## src/rtl/uart_tx_word_serializer_if.sv

```systemverilog
// Handshake bundle between the debug controller, the word serializer and the byte-wide UART TX.
// The slave modport is the serializer's view. The master modport is the view of whatever drives it.
interface uart_tx_word_serializer_if #(
    parameter int unsigned NBITS      = 32,
    parameter int unsigned BYTE_WIDTH = 8
);
    logic [NBITS-1:0]      tx_Data;
    logic                  tx_start;
    logic                  tx_done;
    logic                  busy;
    logic [BYTE_WIDTH-1:0] byte_Data;
    logic                  byte_tx_start;
    logic                  byte_tx_done;

    modport slave (
        input  tx_Data,
        input  tx_start,
        input  byte_tx_done,
        output tx_done,
        output busy,
        output byte_Data,
        output byte_tx_start
    );

    modport master (
        output tx_Data,
        output tx_start,
        output byte_tx_done,
        input  tx_done,
        input  busy,
        input  byte_Data,
        input  byte_tx_start
    );
endinterface

```

## src/rtl/uart_tx_word_serializer.sv

```systemverilog
// Splits one NBITS word into BYTE_WIDTH bytes for a byte-wide UART TX core.
// It returns one tx_done pulse per word. All outputs are registered.
module uart_tx_word_serializer #(
    parameter int unsigned NBITS      = 32,
    parameter int unsigned BYTE_WIDTH = 8,
    parameter bit          LSB_FIRST  = 1'b1
) (
    input logic                      clk,
    input logic                      reset,
    uart_tx_word_serializer_if.slave bus
);

    localparam int unsigned NumBytes = NBITS / BYTE_WIDTH;
    localparam int unsigned CntW     = (NumBytes > 1) ? $clog2(NumBytes) : 1;
    localparam logic [CntW-1:0] LastCnt = CntW'(NumBytes - 1);

    typedef enum logic [1:0] {
        StIdle,
        StSend,
        StWait,
        StRearm
    } state_e;

    state_e                state_q, state_d;
    logic [NBITS-1:0]      word_q, word_d;
    logic [CntW-1:0]       byte_cnt_q, byte_cnt_d;
    logic [BYTE_WIDTH-1:0] byte_data_q, byte_data_d;
    logic                  byte_start_q, byte_start_d;
    logic                  tx_done_q, tx_done_d;
    logic                  busy_q, busy_d;

    logic [CntW-1:0]       byte_idx;
    logic [BYTE_WIDTH-1:0] cur_byte;

    // The byte index is mirrored for MSB-first order, so one mux serves both orders.
    always_comb begin
        byte_idx = LSB_FIRST ? byte_cnt_q : LastCnt - byte_cnt_q;
        cur_byte = '0;
        for (int unsigned k = 0; k < NumBytes; k++) begin
            if (byte_idx == CntW'(k)) begin
                cur_byte = word_q[k*BYTE_WIDTH +: BYTE_WIDTH];
            end
        end
    end

    always_comb begin
        state_d      = state_q;
        word_d       = word_q;
        byte_cnt_d   = byte_cnt_q;
        byte_data_d  = byte_data_q;
        byte_start_d = 1'b0;
        tx_done_d    = 1'b0;
        busy_d       = busy_q;

        case (state_q)
            StIdle: begin
                if (bus.tx_start) begin
                    word_d     = bus.tx_Data;
                    byte_cnt_d = '0;
                    busy_d     = 1'b1;
                    state_d    = StSend;
                end
            end
            StSend: begin
                byte_data_d  = cur_byte;
                byte_start_d = 1'b1;
                state_d      = StWait;
            end
            StWait: begin
                if (bus.byte_tx_done) begin
                    if (byte_cnt_q == LastCnt) begin
                        tx_done_d = 1'b1;
                        state_d   = StRearm;
                    end else begin
                        byte_cnt_d = byte_cnt_q + 1'b1;
                        state_d    = StSend;
                    end
                end
            end
            StRearm: begin
                // A held-high request must drop before the next word is accepted.
                if (!bus.tx_start) begin
                    busy_d  = 1'b0;
                    state_d = StIdle;
                end
            end
            default: state_d = StIdle;
        endcase
    end

    always_ff @(posedge clk or negedge reset) begin
        if (!reset) begin
            state_q      <= StIdle;
            word_q       <= '0;
            byte_cnt_q   <= '0;
            byte_data_q  <= '0;
            byte_start_q <= 1'b0;
            tx_done_q    <= 1'b0;
            busy_q       <= 1'b0;
        end else begin
            state_q      <= state_d;
            word_q       <= word_d;
            byte_cnt_q   <= byte_cnt_d;
            byte_data_q  <= byte_data_d;
            byte_start_q <= byte_start_d;
            tx_done_q    <= tx_done_d;
            busy_q       <= busy_d;
        end
    end

    assign bus.byte_Data     = byte_data_q;
    assign bus.byte_tx_start = byte_start_q;
    assign bus.tx_done       = tx_done_q;
    assign bus.busy          = busy_q;

endmodule

```

## src/flat_wrapper.sv

```systemverilog
// flat-port wrapper written by rule: the top's interface ports become plain ports
module uart_tx_word_serializer_flat 
#(
    parameter int unsigned NBITS      = 32,
    parameter int unsigned BYTE_WIDTH = 8,
    parameter bit          LSB_FIRST  = 1'b1
)
  (clk, reset, bus_tx_Data, bus_tx_start, bus_byte_tx_done, bus_tx_done, bus_busy, bus_byte_Data, bus_byte_tx_start);
  uart_tx_word_serializer_if #(.NBITS(NBITS), .BYTE_WIDTH(BYTE_WIDTH)) bus_i ();
  input logic clk;
  input logic reset;
  input wire logic [$bits(bus_i.tx_Data)-1:0] bus_tx_Data;
  input wire logic [$bits(bus_i.tx_start)-1:0] bus_tx_start;
  input wire logic [$bits(bus_i.byte_tx_done)-1:0] bus_byte_tx_done;
  output wire logic [$bits(bus_i.tx_done)-1:0] bus_tx_done;
  output wire logic [$bits(bus_i.busy)-1:0] bus_busy;
  output wire logic [$bits(bus_i.byte_Data)-1:0] bus_byte_Data;
  output wire logic [$bits(bus_i.byte_tx_start)-1:0] bus_byte_tx_start;
  assign bus_i.tx_Data = bus_tx_Data;
  assign bus_i.tx_start = bus_tx_start;
  assign bus_i.byte_tx_done = bus_byte_tx_done;
  assign bus_tx_done = bus_i.tx_done;
  assign bus_busy = bus_i.busy;
  assign bus_byte_Data = bus_i.byte_Data;
  assign bus_byte_tx_start = bus_i.byte_tx_start;
  uart_tx_word_serializer #(.NBITS(NBITS), .BYTE_WIDTH(BYTE_WIDTH), .LSB_FIRST(LSB_FIRST)) u_core (.clk(clk), .reset(reset), .bus(bus_i));
endmodule
```

## config.mk

```make
export PLATFORM = ihp-sg13g2
export DESIGN_NAME = uart_tx_word_serializer_flat
export DESIGN_NICKNAME = d
export VERILOG_FILES = /design/src/rtl/uart_tx_word_serializer_if.sv /design/src/rtl/uart_tx_word_serializer.sv /design/src/flat_wrapper.sv
export SDC_FILE = /design/constraint.sdc
export NUM_CORES = 1
export LEC_CHECK = 0
export BUFFER_PORTS_ARGS = -buffer_cell sg13g2_buf_2
export CORE_MARGIN = 18
export CORE_UTILIZATION = 30
export CTS_CLUSTER_DIAMETER = 50
export DETAILED_ROUTE_END_ITERATION = 10
export PLACE_DENSITY = 0.56
export SLEW_MARGIN = 20
export SYNTH_ARGS = -nofsm -noshare
export SYNTH_HDL_FRONTEND = slang
export SYNTH_SLANG_ARGS = --single-unit
```

## constraint.sdc

```tcl
create_clock -name clk -period 1.16 [get_ports clk]
set_clock_uncertainty 0.05 [all_clocks]
set_input_delay 0.116 -clock clk [delete_from_list [all_inputs] [get_ports clk]]
set_output_delay 0.116 -clock clk [all_outputs]
set_load 0.05 [all_outputs]
```

==> metrics.cfg <==
[synth]
synth-compound-area-share_pct=2.36
yosys_most_used_dff=dfrbpq_1
ys_types=21
synth_area_mm2=0.00369
post_synth_main_area_contributors=dfrbpq_1 62%, mux2_1 19%, mux4_1 8.3%
yosys-mux-area-fraction_pct=28.1
yosys.area_share.simple_pct=3.84
yosysMostFrequentCell=dfrbpq_1
synth_warn=1
synthCells=129
synth_top_area_share_pct=62.5
post_synth_most_frequent_cells=47 x dfrbpq_1, 38 x mux2_1, 8 x mux4_1, 5 x a21oi_1, 5 x nand2b_1
mappedNetlistNets=165
mean_instance_size_in_the_synthesized_netlist_um2=28.6
synth_seq_area_share_pct=62.5
synth_xor_area_share_pct=0
main_combinational_cell_family_by_area_after_synthesis=multiplexers
synth_area_leader_cell=dfrbpq_1
ys_ff_latch=47

[cells_and_area]
layout-drive-gt1-share_pct=32.5
synthToLayoutAreaGrowth_pct=19.7
register_area_mm2=0.00230
filler_cell_count=771
num-nets-final=240
post_layout_nonfiller_instances=203
multiInputGateArea_mm2=0.00126
diodes=0

[clock_network]
cts_repair_resize_count=0
ctsRootBufferMaster=buf_4
tritoncts.num_buffers=9
post_cts.repair.setup_buffers=0
tritoncts=done
cts.clk_slew.worst_paths_ns=0.04
clkLatencyLatePin_ns=0.23
numClockSinks=47
htree_levels=3
cts_hold_buffers=0
max-clock-path-buffers=2

[global_routing]
grt_overflow_total=0
grt_start_max_net_pins=9
grt_pass1_vias=1428
grt_pass1_wl_um=9650
antenna_violations_before_repair=0
grt_use_total_pct=4.22

[sta]
post-route-period-util_pct=91.8
setup_viol=0
final-hold-violation-count=0
worst_pin_slew_ns=0.229
drv_slew=0
grt_setup_unrepaired=false
finalWorstPathRequiredPeriod_ns=1.07
finalSetupTns_ns=0
whs_ns=0.0242
fanout_violations=0
clock.fmax_mhz=939
timing.slew.headroom_pct=90.9

[floorplan]
core_region_area_mm2=0.0121
initial_core_util_pct=30.5
die-height_um=147
dieArea_mm2=0.0216
floorplan.rows=29
top_level_ports=47
chipWidth_um=147
taps=0

[detailed_routing]
route.antenna.remaining_nets=0
drt_pre_antenna_iters=2
drc_violation_count_after_routing=0
initialDrtViolationCount=24
wl_metal2_um=2950
dr_wl_metal3_um=3120
via_count=1169
route.final.wire_length_um=6090
wl_metal4_um=22
wl_per_cell_um=30.0
vias_per_cell=5.76

[job]
cap_violations=0

[power_and_ir_drop]
power_per_cell_area_mw_per_mm2=1360
p_leak_nw=504
post-layout-total-power_mw=5.99
irDropWorstVdd_uv=10700

[hold_path]
hold_class=in2reg

[worst_setup_path]
data_required_critical_path_ns=1.22
timing.setup.critical_path_class=reg2reg
data_arrival_time_of_the_worst_path_ns=1.13
worstSetupStartpointType=flip-flop
worst_path_max_delay_cell=buf_1
top_family_by_delay_on_critical_path=buffers and inverters
worstPathCellList=nand2b_2 -> nor2_2 -> buf_1 -> mux2_2
slowest_delay_ns=0.23
critical_path_peak_fanout=8
worst-path-buf-inv=1
end_kind=flip-flop

[run_status]
outcome=finished, final reports clean

[placement]
gp_routability_congestion=0.514
numPlacedInstances=189
place.port_buffers=46
place.detailed.hpwl_um=4820

## stage by stage
stage / instance area [µm²] / setup slack [ns] / util (%)
final: 4410 / 0.0949 / 36.5
after detailed placement: 4210 / 0.0898 / 34.8
after floorplan: 3690 / 0.233 / -
after CTS: 4350 / 0.0803 / 35.9
after global placement: 4210 / 0.132 / 34.8
after global routing: 4410 / 0.0189 / 36.5
## logic make-up after synthesis
group	Yosys count
AOI/OAI and AO/OA	9
buffers and inverters	10
DFF	47
muxes	48
and+or+nand+nor	15
## state kept, by name (all words and copies together) (netlist names)
signal,cells
u_core.word_q,32
u_core.bus.byte_Data,8
u_core.byte_cnt_q,2
u_core.state_q,2
u_core.bus.busy,1
u_core.bus.byte_tx_start,1
u_core.bus.tx_done,1
## power by group
group | internal, mW | switching (mW) | total, mW
clock network | 0.287 | 0.328 | 0.616
logic | 1.06 | 0.740 | 1.80
registers | 3.28 | 0.298 | 3.58
total | 4.62 | 1.37 | 5.99
## worst paths after layout
check	start	end	slack (ns)	cells after the start
worst min register to register	u_core.bus.byte_Data[0]	u_core.bus.byte_Data[0]	0.27	1
max in group asynchronous	reset	u_core.bus.byte_Data[7]	0.66	3
worst max-delay path	u_core.state_q[0]	u_core.word_q[3]	0.09	4
worst min-delay path	bus_tx_Data[21]	u_core.word_q[21]	0.02	2
min in group asynchronous	reset	u_core.word_q[21]	0.09	1
worst max register to register	u_core.state_q[0]	u_core.word_q[3]	0.09	4
## cell usage in the layout, fill, tap and decap left out, drive strengths merged
master	count
a21oi	5
nor2	3
and2	1
mux2	40
buf	76
mux4	8
inv	4
and4	1
dfrbpq	47
dlygate4sd3	4
o21ai	2
nand2b	6
a22oi	1
nand3	1
nor2b	1
a21o	1
nand2	2
## final cells by class
cell class | instances | share of cell area, %
sequential | 47 | 52.2
inverter | 3 | 0.370
clock inverter | 1 | 0.123
clock buffer | 9 | 2.96
timing repair buffer | 71 | 15.8
multi-input combinational | 72 | 28.6
## per-layer routing
metal / up-vias / GRT usage, % / part of all wire, %
Metal5: - / 0 / 0
Metal4: 0 / 0 / 0.36
Metal3: 2 / 7.64 / 51
Metal2: 505 / 9.41 / 48
Metal1: 662 / - / -
No activity file was read; power rests on OpenSTA's default activity.
